`src/rtl/branch_ctrl_pkg.sv`:
```
// Shared types and constants for the decode-stage branch controller and the
// branch resolution unit.
package branch_ctrl_pkg;

  typedef enum logic [1:0] {
    ST_IDLE,
    ST_STALL,
    ST_RESOLVE
  } bctl_state_t;

  typedef enum logic [1:0] {
    FWD_RF    = 2'b00,
    FWD_EXMEM = 2'b01,
    FWD_MEMWB = 2'b10
  } fwd_sel_t;

  // Branch codes understood by the resolution unit.
  localparam logic [5:0] BR_BEQ  = 6'h03;
  localparam logic [5:0] BR_BNE  = 6'h04;
  localparam logic [5:0] BR_BLEZ = 6'h07;
  localparam logic [5:0] BR_BGTZ = 6'h0F;
  localparam logic [5:0] BR_BGEZ = 6'h11;
  localparam logic [5:0] BR_BLTZ = 6'h13;

  function automatic logic [1:0] max_stall(input logic [1:0] a, input logic [1:0] b);
    return (a > b) ? a : b;
  endfunction

endpackage

```
`src/rtl/branch_hazard_detect.sv`:
```
// Per-operand hazard check: how many cycles this branch operand must wait,
// and where it can be forwarded from once it is ready.
module branch_hazard_detect
  import branch_ctrl_pkg::*;
#(
  parameter int REG_W = 5
) (
  input  logic [REG_W-1:0] src,
  input  logic             used,
  input  logic             ex_reg_write,
  input  logic             ex_mem_read,
  input  logic [REG_W-1:0] ex_rd,
  input  logic             mem_reg_write,
  input  logic             mem_mem_read,
  input  logic [REG_W-1:0] mem_rd,
  input  logic             wb_reg_write,
  input  logic [REG_W-1:0] wb_rd,
  output logic [1:0]       stall_req,
  output logic [1:0]       fwd_sel
);

  // r0 is hard-wired to zero, so it never depends on a producer.
  logic live;
  assign live = used && (src != '0);

  always_comb begin
    // NOTE: every output gets a default first so no path leaves it unassigned (no latch).
    stall_req = 2'd0;
    fwd_sel   = FWD_RF;
    if (live) begin
      if (ex_mem_read && (ex_rd == src))
        stall_req = 2'd2;
      else if (ex_reg_write && (ex_rd == src))
        stall_req = 2'd1;
      else if (mem_mem_read && (mem_rd == src))
        stall_req = 2'd1;

      if (mem_reg_write && !mem_mem_read && (mem_rd == src))
        fwd_sel = FWD_EXMEM;
      else if (wb_reg_write && (wb_rd == src))
        fwd_sel = FWD_MEMWB;
    end
  end

endmodule

```
`src/rtl/branch_ctrl.sv`:
```
// Decode-stage branch controller: stalls on unforwardable branch operands,
// enables resolution, redirects/flushes on taken, and counts statistics.
module branch_ctrl
  import branch_ctrl_pkg::*;
#(
  parameter int REG_W  = 5,
  parameter int STAT_W = 16
) (
  input  logic              clk,
  input  logic              rst,
  input  logic              id_branch,
  input  logic [REG_W-1:0]  id_rs,
  input  logic [REG_W-1:0]  id_rt,
  input  logic              id_uses_rt,
  input  logic              ex_reg_write,
  input  logic              ex_mem_read,
  input  logic [REG_W-1:0]  ex_rd,
  input  logic              mem_reg_write,
  input  logic              mem_mem_read,
  input  logic [REG_W-1:0]  mem_rd,
  input  logic              wb_reg_write,
  input  logic [REG_W-1:0]  wb_rd,
  input  logic              bru_taken,
  output logic              bru_enable,
  output logic [1:0]        fwd_a_sel,
  output logic [1:0]        fwd_b_sel,
  output logic              stall_front,
  output logic              bubble_id_ex,
  output logic              pc_sel_branch,
  output logic              flush_if_id,
  output logic [STAT_W-1:0] cnt_branches,
  output logic [STAT_W-1:0] cnt_taken,
  output logic [STAT_W-1:0] cnt_stall_cycles
);

  logic [1:0] stall_a, stall_b, req_stall;
  logic [1:0] hz_fwd_a, hz_fwd_b;

  branch_hazard_detect #(.REG_W(REG_W)) u_hz_a (
    .src(id_rs), .used(1'b1),
    .ex_reg_write(ex_reg_write), .ex_mem_read(ex_mem_read), .ex_rd(ex_rd),
    .mem_reg_write(mem_reg_write), .mem_mem_read(mem_mem_read), .mem_rd(mem_rd),
    .wb_reg_write(wb_reg_write), .wb_rd(wb_rd),
    .stall_req(stall_a), .fwd_sel(hz_fwd_a)
  );

  branch_hazard_detect #(.REG_W(REG_W)) u_hz_b (
    .src(id_rt), .used(id_uses_rt),
    .ex_reg_write(ex_reg_write), .ex_mem_read(ex_mem_read), .ex_rd(ex_rd),
    .mem_reg_write(mem_reg_write), .mem_mem_read(mem_mem_read), .mem_rd(mem_rd),
    .wb_reg_write(wb_reg_write), .wb_rd(wb_rd),
    .stall_req(stall_b), .fwd_sel(hz_fwd_b)
  );

  assign req_stall = max_stall(stall_a, stall_b);

  bctl_state_t       state_q, state_d;
  logic [1:0]        stall_cnt_q, stall_cnt_d;
  logic [STAT_W-1:0] cnt_branches_q, cnt_branches_d;
  logic [STAT_W-1:0] cnt_taken_q, cnt_taken_d;
  logic [STAT_W-1:0] cnt_stall_q, cnt_stall_d;
  logic              do_resolve, in_stall;

  always_comb begin
    state_d        = state_q;
    stall_cnt_d    = stall_cnt_q;
    cnt_branches_d = cnt_branches_q;
    cnt_taken_d    = cnt_taken_q;
    cnt_stall_d    = cnt_stall_q;
    do_resolve     = 1'b0;
    in_stall       = 1'b0;

    unique case (state_q)
      ST_IDLE: begin
        if (id_branch) begin
          if (req_stall == 2'd0) begin
            do_resolve = 1'b1;
          end else begin
            stall_cnt_d = req_stall;
            state_d     = ST_STALL;
          end
        end
      end
      ST_STALL: begin
        // A dropped id_branch means the branch was flushed from ID underneath us.
        if (!id_branch) begin
          stall_cnt_d = 2'd0;
          state_d     = ST_IDLE;
        end else begin
          in_stall    = 1'b1;
          stall_cnt_d = stall_cnt_q - 2'd1;
          if (stall_cnt_q == 2'd1) state_d = ST_RESOLVE;
        end
      end
      ST_RESOLVE: begin
        do_resolve = 1'b1;
        state_d    = ST_IDLE;
      end
      default: state_d = ST_IDLE;
    endcase

    if (do_resolve) begin
      if (cnt_branches_q != '1) cnt_branches_d = cnt_branches_q + 1'b1;
      if (bru_taken && (cnt_taken_q != '1)) cnt_taken_d = cnt_taken_q + 1'b1;
    end
    if (in_stall && (cnt_stall_q != '1)) cnt_stall_d = cnt_stall_q + 1'b1;

    // Control outputs stay quiet while reset is held.
    bru_enable    = do_resolve && !rst;
    pc_sel_branch = do_resolve && !rst && bru_taken;
    flush_if_id   = do_resolve && !rst && bru_taken;
    fwd_a_sel     = (do_resolve && !rst) ? hz_fwd_a : FWD_RF;
    fwd_b_sel     = (do_resolve && !rst) ? hz_fwd_b : FWD_RF;
    stall_front   = in_stall && !rst;
    bubble_id_ex  = in_stall && !rst;
  end

  always_ff @(posedge clk) begin
    // NOTE: sequential state uses non-blocking assignments so every flop samples pre-edge values.
    if (rst) begin
      state_q        <= ST_IDLE;
      stall_cnt_q    <= 2'd0;
      cnt_branches_q <= '0;
      cnt_taken_q    <= '0;
      cnt_stall_q    <= '0;
    end else begin
      state_q        <= state_d;
      stall_cnt_q    <= stall_cnt_d;
      cnt_branches_q <= cnt_branches_d;
      cnt_taken_q    <= cnt_taken_d;
      cnt_stall_q    <= cnt_stall_d;
    end
  end

  assign cnt_branches     = cnt_branches_q;
  assign cnt_taken        = cnt_taken_q;
  assign cnt_stall_cycles = cnt_stall_q;

endmodule

```
`config.mk`:
```
export PLATFORM = ihp-sg13g2
export DESIGN_NAME = branch_ctrl
export DESIGN_NICKNAME = d
export VERILOG_FILES = /design/src/rtl/branch_ctrl_pkg.sv /design/src/rtl/branch_hazard_detect.sv /design/src/rtl/branch_ctrl.sv
export SDC_FILE = /design/constraint.sdc
export NUM_CORES = 1
export LEC_CHECK = 0
export BUFFER_PORTS_ARGS = -buffer_cell sg13g2_buf_1
export CORE_MARGIN = 24
export CORE_UTILIZATION = 50
export CTS_BUF_LIST = sg13g2_buf_8
export CTS_CLUSTER_DIAMETER = 80
export DETAILED_ROUTE_END_ITERATION = 16
export GPL_TIMING_DRIVEN = 0
export PLACE_DENSITY = 0.79
export RECOVER_POWER = 25
export SETUP_SLACK_MARGIN = 0.4
export SYNTH_ARGS = -nofsm -noshare
export SYNTH_HDL_FRONTEND = slang
export SYNTH_SLANG_ARGS = --single-unit
```
`constraint.sdc`:
```
create_clock -name clk -period 2.6 [get_ports clk]
set_input_delay 0.78 -clock clk [delete_from_list [all_inputs] [get_ports clk]]
set_output_delay 0.78 -clock clk [all_outputs]
set_load 0.05 [all_outputs]
```
* Word-level counts from Yosys, hierarchy flattened
Cells that the tools add are included.
** Cells by class
- Reductions and logical operators :: 28
- Eq/ne operators :: 15
- Add/sub/neg operators :: 4
- Muxes and demuxes :: 31
- Bitwise logic cells :: 0
- Shift-type cells :: 0
- Magnitude comparators :: 1
- Multiply operators :: 0
- Divide/modulo/power cells :: 0
** Operator list (count)
- $add 16x1->16 const B :: 3
- $ne 16x16->1 const B :: 3
- $mux 2 :: 22
- $eq 5x5->1 :: 6
- $logic_and 1x1->1 :: 17
- $reduce_bool 5->1 :: 2
- $pmux 2 s2 :: 2
- $mux 1 :: 6
- $reduce_and 3->1 :: 2
- $eq 2x1->1 const B :: 2
- $logic_not 2->1 :: 2
- $ne 2x2->1 const B :: 2
- $reduce_and 2->1 :: 2
- $ne 3x3->1 const B :: 1
- $eq 2x2->1 const B :: 1
- $gt 2x2->1 :: 1
- $logic_not 1->1 :: 2
- $pmux 1 s2 :: 1
- $reduce_bool 2->1 :: 1
- $sub 2x1->2 const B :: 1
** Storage, ports and cells
- Input bits :: 35
- RAM bits :: 0
- Bits in registers :: 52
- Memories kept :: 0
- Latch bits :: 0
- Bits in read-only memories :: 0

* Longest topological paths before layout
Gate-level depths: netlist (run 1).
- Depth after elaboration :: 14
- Gate-level depth with buffers :: 9
- Mapped depth without buffers :: 7

* By module
From an unflattened synthesis (run 1), not the netlist that was laid out.
** Unflattened totals
- Cell total of the unflattened synthesis :: 391
- Area total of the unflattened synthesis :: 5971.2 um^2
** By module, submodules not included
- branch_ctrl :: instances 1, area each 5194.6 um^2, cells each 327, seq. area each 2547.4 um^2
- branch_hazard_detect :: instances 2, area each 388.3 um^2, cells each 32, seq. area each 0.0 um^2

* Worst setup path before layout (run 1)
OpenSTA, ideal clock, no wires.
- Kind :: input-to-output
- Start :: input id_rt[3]
- End :: output pc_sel_branch
- Cell stages on the path :: 9
- Arrival :: 2.391 ns
- Buffers on the path :: 3
- Path slack :: -0.571 ns
- Path through :: nor4_2 > a221oi_1 > a22oi_1 > o21ai_1 > buf_4 > and2_1 > buf_1 > nor3_1 > buf_1
** Between the ends
- Cells in the longest elaborated chain, start to end :: 14
** Ends and longest elaborated chain
- from (decl) :: RTL line branch_ctrl.sv:13 : input logic [REG_W-1:0] id_rt,
- $eq 5x5->1 :: RTL line branch_hazard_detect.sv:35 : else if (mem_mem_read && (mem_rd == src))
- $logic_and 1x1->1 :: RTL line branch_hazard_detect.sv:35
- $mux 1 :: RTL line branch_hazard_detect.sv:35
- $mux 2 :: RTL line branch_hazard_detect.sv:33 : else if (ex_reg_write && (ex_rd == src))
- $mux 2 :: RTL line branch_hazard_detect.sv:31 : if (ex_mem_read && (ex_rd == src))
- $mux 2 * :: RTL line branch_hazard_detect.sv:30 : if (live) begin
- $gt 2x2->1 :: RTL line branch_ctrl_pkg.sv:26 : return (a > b) ? a : b;
- $mux 2 * :: RTL line branch_ctrl_pkg.sv:26
- $logic_not 2->1 * :: RTL line branch_ctrl.sv:76 : if (req_stall == 2'd0) begin
- $mux 1 * :: RTL line branch_ctrl.sv:76
- $mux 1 * :: RTL line branch_ctrl.sv:75 : if (id_branch) begin
- $pmux 1 s2 * :: RTL line branch_ctrl.sv:73 : unique case (state_q)
- $logic_and 1x1->1 * (2 in a row)
- to (decl) :: RTL line branch_ctrl.sv:29 : output logic pc_sel_branch,
Mark *: on every way between the ends. The rest lies on a longest branch, timed or not.

* Final worst setup path (run 1)
- Start :: input id_rs[3]
- End :: output fwd_b_sel[1]
** Between the ends
- Cells in the longest elaborated chain, start to end :: 14
** Ends and longest elaborated chain
- from (decl) :: RTL line branch_ctrl.sv:12 : input logic [REG_W-1:0] id_rs,
- $eq 5x5->1 :: RTL line branch_hazard_detect.sv:35
- $logic_and 1x1->1 :: RTL line branch_hazard_detect.sv:35
- $mux 1 :: RTL line branch_hazard_detect.sv:35
- $mux 2 :: RTL line branch_hazard_detect.sv:33
- $mux 2 :: RTL line branch_hazard_detect.sv:31
- $mux 2 * :: RTL line branch_hazard_detect.sv:30
- $gt 2x2->1 :: RTL line branch_ctrl_pkg.sv:26
- $mux 2 * :: RTL line branch_ctrl_pkg.sv:26
- $logic_not 2->1 * :: RTL line branch_ctrl.sv:76
- $mux 1 * :: RTL line branch_ctrl.sv:76
- $mux 1 * :: RTL line branch_ctrl.sv:75
- $pmux 1 s2 * :: RTL line branch_ctrl.sv:73
- $logic_and 1x1->1 * :: RTL line branch_ctrl.sv:113 : fwd_b_sel = (do_resolve && !rst) ? hz_fwd_b : FWD_RF;
- $mux 2 * :: RTL line branch_ctrl.sv:113
- to (decl) :: RTL line branch_ctrl.sv:26 : output logic [1:0] fwd_b_sel,
Marked as above.

==> results of run 1 <==
[through the flow]
stage | hold slack (ns) | setup slack [ns] | utilization [%] | TNS, ns | instances
detailed placement | 0.313 | -0.497 | 62.4 | -3.01 | 544
global placement | 0.301 | -0.443 | 61.7 | -2.48 | 533
finish | 0.324 | -0.216 | 71.5 | -1.27 | 574
floorplan | 0.280 | -0.249 | - | -0.822 | 443
CTS | 0.322 | -0.188 | 68.8 | -1.06 | 563
global route | 0.339 | -0.314 | 71.5 | -1.94 | 574
[cells in the final DEF (no fill, tap or decap)]
| cell type | instances |
|---|---|
| nor2_2 | 2 |
| tiehi | 52 |
| nor3_1 | 13 |
| inv_1 | 32 |
| buf_8 | 27 |
| dfrbpq_1 | 52 |
| a21oi_1 | 16 |
| buf_4 | 7 |
| buf_2 | 4 |
| nand2_1 | 22 |
| nand2b_1 | 2 |
| buf_1 | 100 |
| o21ai_1 | 14 |
| a21oi_2 | 4 |
| nor2b_1 | 13 |
| nand2_2 | 1 |
| buf_16 | 9 |
| a221oi_1 | 10 |
| or3_1 | 5 |
| nor4_2 | 10 |
| and3_1 | 4 |
| nand4_1 | 10 |
| xnor2_1 | 15 |
| nor4_1 | 6 |
| and4_1 | 5 |
| mux2_1 | 11 |
| a21o_1 | 7 |
| xor2_1 | 27 |
| nor2_1 | 44 |
| and2_1 | 11 |
| and4_2 | 1 |
| nand3_1 | 21 |
| inv_2 | 1 |
| nor3_2 | 6 |
| or2_1 | 5 |
| nand3b_1 | 3 |
| a22oi_1 | 2 |
[worst min-delay path by stage]
stage / from / depth (start not counted) / slack (ns) / endpoint
floorplan: state_q[1] / 1 / 0.28 / state_q[0]
global route: cnt_branches[8] / 2 / 0.34 / cnt_branches[8]
CTS: cnt_branches[8] / 2 / 0.32 / cnt_branches[8]
finish: cnt_branches[8] / 2 / 0.32 / cnt_branches[8]
detailed placement: cnt_branches[8] / 2 / 0.31 / cnt_branches[8]
global placement: cnt_branches[8] / 2 / 0.30 / cnt_branches[8]
[layer usage]
metal	up-vias	global-route usage (%)	wire, um
Metal4	0	0.149	477
Metal5	-	0	0
Metal3	81	11.8	6230
Metal1	1705	-	-
Metal2	1475	19.9	7670
[power by group]
group	switching [mW]	internal (mW)	total, mW
Sequential	0.00650	1.09	1.10
Clock	0.202	0.260	0.462
Combinational	0.104	0.0942	0.198
[synth_stat cells, types with 10 or more instances]
cell	instances	area share (%)
a21oi_1	20	3.0
a221oi_1	10	2.4
and2_1	11	1.7
buf_1	15	1.8
dfrbpq_1	52	43
inv_1	29	2.6
mux2_1	11	3.3
nand2_1	23	2.8
nand3_1	21	3.2
nand4_1	10	1.8
nor2_1	46	5.6
nor2b_1	13	2.0
nor3_1	19	2.9
nor4_1	11	2.0
o21ai_1	14	2.1
xnor2_1	15	3.6
xor2_1	27	6.6
[final cells by class]
class / instances / area, um2
tie cells: 52 / 377
clock inverters: 4 / 21.8
plain buffers: 20 / 308
inverters: 29 / 160
fillers: 552 / 3290
flip-flops and latches: 52 / 2550
clock buffers: 9 / 212
multi-input cells: 290 / 3230
repair buffers: 118 / 1390
[flip-flops by register name, indices dropped and copies added, names as in the netlist]
signal	flops
cnt_branches	16
state_q	2
cnt_stall_cycles	16
stall_cnt_q	2
cnt_taken	16
[worst min-delay path, cell delays in order, from the launching register on]
cell,delay (ns)
dfrbpq_1,0.20
a21oi_1,0.05
nor3_1,0.04
[timing repair]
action                     4_1_cts  5_1_grt
hold buffers                     0        0
resized for setup               61       30
pin swaps                       10       11
setup buffers                    6       11
setup endpoints to repair       23       35
[cell families after synthesis]
kind of cell,count (synthesis)
simple gates,184
compound gates,53
flops,52
buf+inv,49
xor+xnor,42
mux,11
other cells,1
==> summary.md, run 1 <==
| Metric | Value |
|---|---|
| Status | `finished, violations left` |
| Failing checks | `negative setup slack` |
| Critical Path Start | `id_rs[3]` |
| Proportion of layout cells with a drive suffix above 1 | `around 13%` |
| Period minus WS final | `~2.8 ns` |
| Initial antenna violation count | `0` |
| LEAKAGE | `around 260 nW` |
| Min-delay worst type | `register to register` |
| Crit start category | `input port` |
| Clock slew at reported path FFs | `about 0.03 ns` |
| Pins over their fanout limit | `0` |
| Post-synthesis sequential element count | `between 50 and 60` |
| Drt drc | `0` |
| Max-slew headroom | `88.9%` |
| Global-route usage over all layers | `between 7 and 8%` |
| Die Area | `approximately 25000 um2` |
| Number of max-cap violations | `0` |
| Placed Area | `around 7000 um2` |
| Core footprint | `between 10000 and 15000 um2` |
| Final setup viols | `7` |
| DIE HEIGHT | `157 um` |
| Slowest-stage cell, CP | `nor4_2` |
| WL/cell | `25.1 um` |
| Hold Vio Cnt, Final | `0` |
| RePlAce Congestion | `0.560` |
| First-pass GRT wire length | `roughly 22 mm` |
| Compound-cell area share of the yosys netlist | `roughly a tenth` |
| Die W | `between 150 and 200 um` |
| Number of I/O pins | `approximately 90` |
| Ys Warns | `1` |
| Synth Flop Type | `dfrbpq_1` |
| Critical Path End | `fwd_b_sel[1]` |
| Largest family of logic cells by synthesized area | `simple AND/OR/NAND/NOR gates` |
| CTS max path bufs | `2` |
| Worst-case reg-to-reg path depth | `10` |
| Peak supply drop | `between 2 and 2.5 mV` |
| Number of global-route vias before repair | `3265` |
| CP Buf/Inv Count | `4` |
| Power Total | `around 1.8 mW` |
| Final instance area | `~8200 um2` |
| Crit Path Max Fanout | `5` |
| Period utilization | `108%` |
| Critical-path cell list | `buf_16, nor4_2, a221oi_1, a221oi_1, o21ai_1, buf_4, and2_1, buf_8, nor2_2, and4_2, buf_8` |
| Final worst slack | `-0.216 ns` |
| Gate Count Post-Synth | `roughly 390` |
| Fraction of synthesized area in multiplexers | `under 10%` |
| Unrepaired setup endpoints after global routing | `yes` |
| Mean Syn Cell Area | `15.2 um2` |
| Antenna diode instance count | `0` |
| Nets | `between 600 and 700` |
| Grt total ovfl | `0` |
| Critical path type | `input port to output pin` |
| XOR/XNOR Fraction of Synth Area | `between 10% and 20%` |
| Clock network latency to the later pin of the worst-skew pair | `between 0.15 and 0.2 ns` |
| Simple logic cell fraction of the synthesized area | `28.8%` |
| Sequential area share after synthesis | `about 43%` |
| Synth Cell Area | `between 5000 and 6000 um2` |
| Max Clk Rate | `355 MHz` |
| Worst r2r src | `cnt_taken[1]` |
| Cell Rows | `28` |
| # clock sinks | `52` |
| 1st-iter DRT viols | `159` |
| Area growth syn-to-layout | `38.0%` |
| Drt pass-1 iters | `4` |
| Crit path DAT | `about 2 ns` |
| TritonCTS Buffers | `9` |
| Largest net degree at the start of global routing | `9` |
| Detailed Route WL | `about 14 mm` |
| Final max-slew violation count | `0` |
| Tapcell Cnt | `0` |
| R2r setup slk | `~0.90 ns` |
| CTS tree | `built` |
| Slew @ Worst Pin | `~0.28 ns` |
| Cell family with most CP delay | `simple AND/OR/NAND/NOR gates` |
| Critical Path RT | `between 1.5 and 2 ns` |
| CP Depth | `11` |
| H-tree depth | `3` |
| Setup Skew | `0.00373 ns` |
| RR Endpoint | `cnt_taken[12]` |
| Vias per cell | `~5.7` |
| IO buf count | `90` |
| Slowest stage delay, CP | `0.20 ns` |
| Final antenna-violating net count | `0` |
| Initial Utilization | `between 50% and 60%` |
| Setup crit end kind | `output pin` |
| Netlist cell types | `29` |
| Vias post-DR | `around 3300` |
| CTS root buffer | `buf_8` |
| Pwr dens | `between 200 and 250 nW/um2` |
| DP Wirelength | `11.0 mm` |
(Power assumes the default switching activity.)
==> run 2, diff against run 1 <==
--- a/config.mk
+++ b/config.mk
@@ -5,15 +5,15 @@
 export SDC_FILE = /design/constraint.sdc
 export NUM_CORES = 1
 export LEC_CHECK = 0
+export ABC_CLOCK_PERIOD_IN_PS = 2600
 export BUFFER_PORTS_ARGS = -buffer_cell sg13g2_buf_1
 export CORE_MARGIN = 24
 export CORE_UTILIZATION = 50
 export CTS_BUF_LIST = sg13g2_buf_8
 export CTS_CLUSTER_DIAMETER = 80
 export DETAILED_ROUTE_END_ITERATION = 16
-export GPL_TIMING_DRIVEN = 0
 export PLACE_DENSITY = 0.79
-export RECOVER_POWER = 25
+export RECOVER_POWER = 100
 export SETUP_SLACK_MARGIN = 0.4
 export SYNTH_ARGS = -nofsm -noshare
 export SYNTH_HDL_FRONTEND = slang
==> summary.md, run 2 (synthesized netlist as in run 1, its figures left out) <==
| Metric | Value |
|---|---|
| Number of global-route vias before repair | `3543 (was 3265)` |
| Area growth syn-to-layout | `43.0% (was 38.0%)` |
| H-tree depth | `3 (unchanged)` |
| Sw Ratio | `17.9% (was 17.8%)` |
| Unrepaired setup endpoints after global routing | `yes (unchanged)` |
| Cell Rows | `28 (unchanged)` |
| 1st-iter DRT viols | `270 (was 159)` |
| Pins over their fanout limit | `0 (unchanged)` |
| Max-slew headroom | `81.2% (was 88.9%)` |
| Setup crit end kind | `register (was output pin)` |
| Gr busiest metal | `Metal2 (unchanged)` |
| Hold Crit Start | `state_q[1] (was cnt_branches[8])` |
| Sw Pwr | `0.319 mW (was 0.312 mW)` |
| First-pass GRT wire length | `23.1 mm (was 21.6 mm)` |
| IO buf count | `91 (was 90)` |
| Min-delay worst type | `register to register (unchanged)` |
| Hold Vio Cnt, Final | `0 (unchanged)` |
| Clock slew at reported path FFs | `0.03 ns (about the same)` |
| Metal3 GRT Util | `11.7% (was 11.8%)` |
| Critical Path RT | `2.64 ns (was 1.82 ns)` |
| RR Endpoint | `cnt_taken[7] (was cnt_taken[12])` |
| Nets | `675 (was 607)` |
| Largest net degree at the start of global routing | `9 (unchanged)` |
| Drt pass-1 iters | `4 (unchanged)` |
| Vias per cell | `5.44 (was 5.68)` |
| Tapcell Cnt | `0 (unchanged)` |
| Die Area | `24700 um2 (unchanged)` |
| Final setup viols | `42 (was 7)` |
| Detailed Route WL | `15.2 mm (was 14.4 mm)` |
| Period utilization | `113% (was 108%)` |
| Final max-slew violation count | `0 (unchanged)` |
| Peak supply drop | `2.16 mV (was 2.50 mV)` |
| Drt drc | `0 (unchanged)` |
| Die W | `157 um (unchanged)` |
| LEAKAGE | `243 nW (was 259 nW)` |
| Slowest-stage cell, CP | `a221oi_1 (was nor4_2)` |
| Pwr dens | `208 nW/um2 (was 213 nW/um2)` |
| DIE HEIGHT | `157 um (unchanged)` |
| Slowest stage delay, CP | `0.20 ns (about the same)` |
| Critical path type | `input port to register (was input port to output pin)` |
| Slew @ Worst Pin | `0.471 ns (was 0.277 ns)` |
| Proportion of layout cells with a drive suffix above 1 | `12.5% (about the same)` |
| Grt total ovfl | `0 (unchanged)` |
| Power Total | `1.78 mW (was 1.76 mW)` |
| Final Core Density | `74.1% (was 71.5%)` |
| Failing checks | `negative setup slack (unchanged)` |
| Final worst slack | `-0.334 ns (was -0.216 ns)` |
| Critical Path End | `stall_cnt_q[1] (was fwd_b_sel[1])` |
| CTS root buffer | `buf_8 (unchanged)` |
| WL/cell | `23.6 um (was 25.1 um)` |
| Max Clk Rate | `341 MHz (was 355 MHz)` |
| Vias post-DR | `3491 (was 3261)` |
| Core footprint | `11500 um2 (unchanged)` |
| DP Cell Count | `571 (was 544)` |
| GR Util Metal4 | `0.448% (was 0.149%)` |
| Crit start category | `input port (unchanged)` |
| Crit path DAT | `2.97 ns (was 2.04 ns)` |
| Antenna diode instance count | `0 (unchanged)` |
| Hold-fix buffers, CTS | `0 (unchanged)` |
| DP Wirelength | `11.1 mm (was 11.0 mm)` |
| Cell family with most CP delay | `buffers and inverters (was simple AND/OR/NAND/NOR gates)` |
| Initial Utilization | `51.8% (unchanged)` |
| Number of I/O pins | `92 (unchanged)` |
| Critical Path Start | `id_rt[3] (was id_rs[3])` |
| Number of max-cap violations | `0 (unchanged)` |
| Period minus WS final | `2.93 ns (was 2.82 ns)` |
| Setup Skew | `0.00445 ns (was 0.00373 ns)` |
| Clock Power Share | `25.7% (was 26.3%)` |
| RePlAce Congestion | `0.562 (was 0.560)` |
| Area occupied by multi-input gates | `3260 um2 (was 3230 um2)` |
| Status | `finished, violations left (unchanged)` |
| Clock network latency to the later pin of the worst-skew pair | `0.17 ns (about the same)` |
| Pint | `1.46 mW (was 1.45 mW)` |
| Most frequent cells in the layout | `167 x buf_1, 52 x dfrbpq_1, 52 x tiehi (was 100 x buf_1, 52 x dfrbpq_1, 52 x tiehi)` |
| Commonest non-fill, non-tap cell in the layout | `buf_1 (unchanged)` |
| CP Depth | `26 (was 11)` |
| Worst-case reg-to-reg path depth | `20 (was 10)` |
| Non-Filler Instances | `642 (was 574)` |
| Filler cells | `513 (was 552)` |
| Sequential Power Share | `61.8% (was 62.5%)` |
| CTS max path bufs | `2 (unchanged)` |
| R2r setup slk | `0.49 ns (was 0.90 ns)` |
| Crit Path Max Fanout | `3 (was 5)` |
| Reg area | `2550 um2 (unchanged)` |
| Comb power frac | `12.5% (was 11.3%)` |
| Worst r2r src | `state_q[0] (was cnt_taken[1])` |
| Global-route usage over all layers | `8.18% (was 7.73%)` |
| GR Layer Usage Metal2 | `21.8% (was 19.9%)` |
| Final antenna-violating net count | `0 (unchanged)` |
| # clock sinks | `52 (unchanged)` |
| Initial antenna violation count | `0 (unchanged)` |
| CP Buf/Inv Count | `20 (was 4)` |
| Worst path most repeated cell | `buf_1` |
| TritonCTS Buffers | `9 (unchanged)` |
| CTS tree | `built (unchanged)` |
run 2: cell types whose count changed in the layout (fill, tap and decap cells not counted), sizes merged:
cell  delta
buf     +68
run 2: worst min path at each step:
stage	to	slack [ns]	cells after the start
6_report	state_q[0]	0.32	1
5_1_grt	state_q[0]	0.34	1
4_1_cts	state_q[0]	0.32	1
3_5_place_dp	state_q[0]	0.31	1
3_3_place_gp	cnt_branches[8]	0.30	2
2_1_floorplan	state_q[0]	0.28	1
run 2: per-layer routing:
metal	up-vias	routed length [um]
Metal1	1835	-
Metal2	1512	8130
Metal3	144	6090
Metal4	0	948
Metal5	-	0
run 2: cell type report:
type / instances / area share, %
Tie cell: 52 / 4.42
Multi-Input combinational cell: 290 / 38.2
Timing Repair Buffer: 206 / 23.0
Sequential cell: 52 / 29.8
Clock buffer: 9 / 2.49
Clock inverter: 4 / 0.255
Inverter: 29 / 1.85
run 2: through the flow:
stage	worst slack, ns	hold WS [ns]	area [um2]	TNS, ns
after detailed placement	-0.254	0.308	7430	-1.36
after floorplan	-0.249	0.280	6470	-0.822
after global routing	-0.461	0.338	8540	-12.63
after global placement	-0.145	0.303	7430	-0.835
final	-0.334	0.318	8540	-7.51
after CTS	-0.199	0.319	8150	-3.34
run 2: power by group through the flow:
| stage | clock network [mW] | registers, mW | logic, mW |
|---|---|---|---|
| after global placement | 0 | 1.11 | 0.149 |
| after detailed placement | 0 | 1.11 | 0.153 |
| after floorplan | 0 | 1.12 | 0.0850 |
| final | 0.456 | 1.10 | 0.223 |
| after CTS | 0.466 | 1.10 | 0.185 |
| after global routing | 0.498 | 1.10 | 0.241 |
run 2: what timing repair did:
action,4_1_cts,5_1_grt
endpoints found under the setup margin,16,44
resized for setup,29,37
setup buffers,43,15
pin swaps,22,25
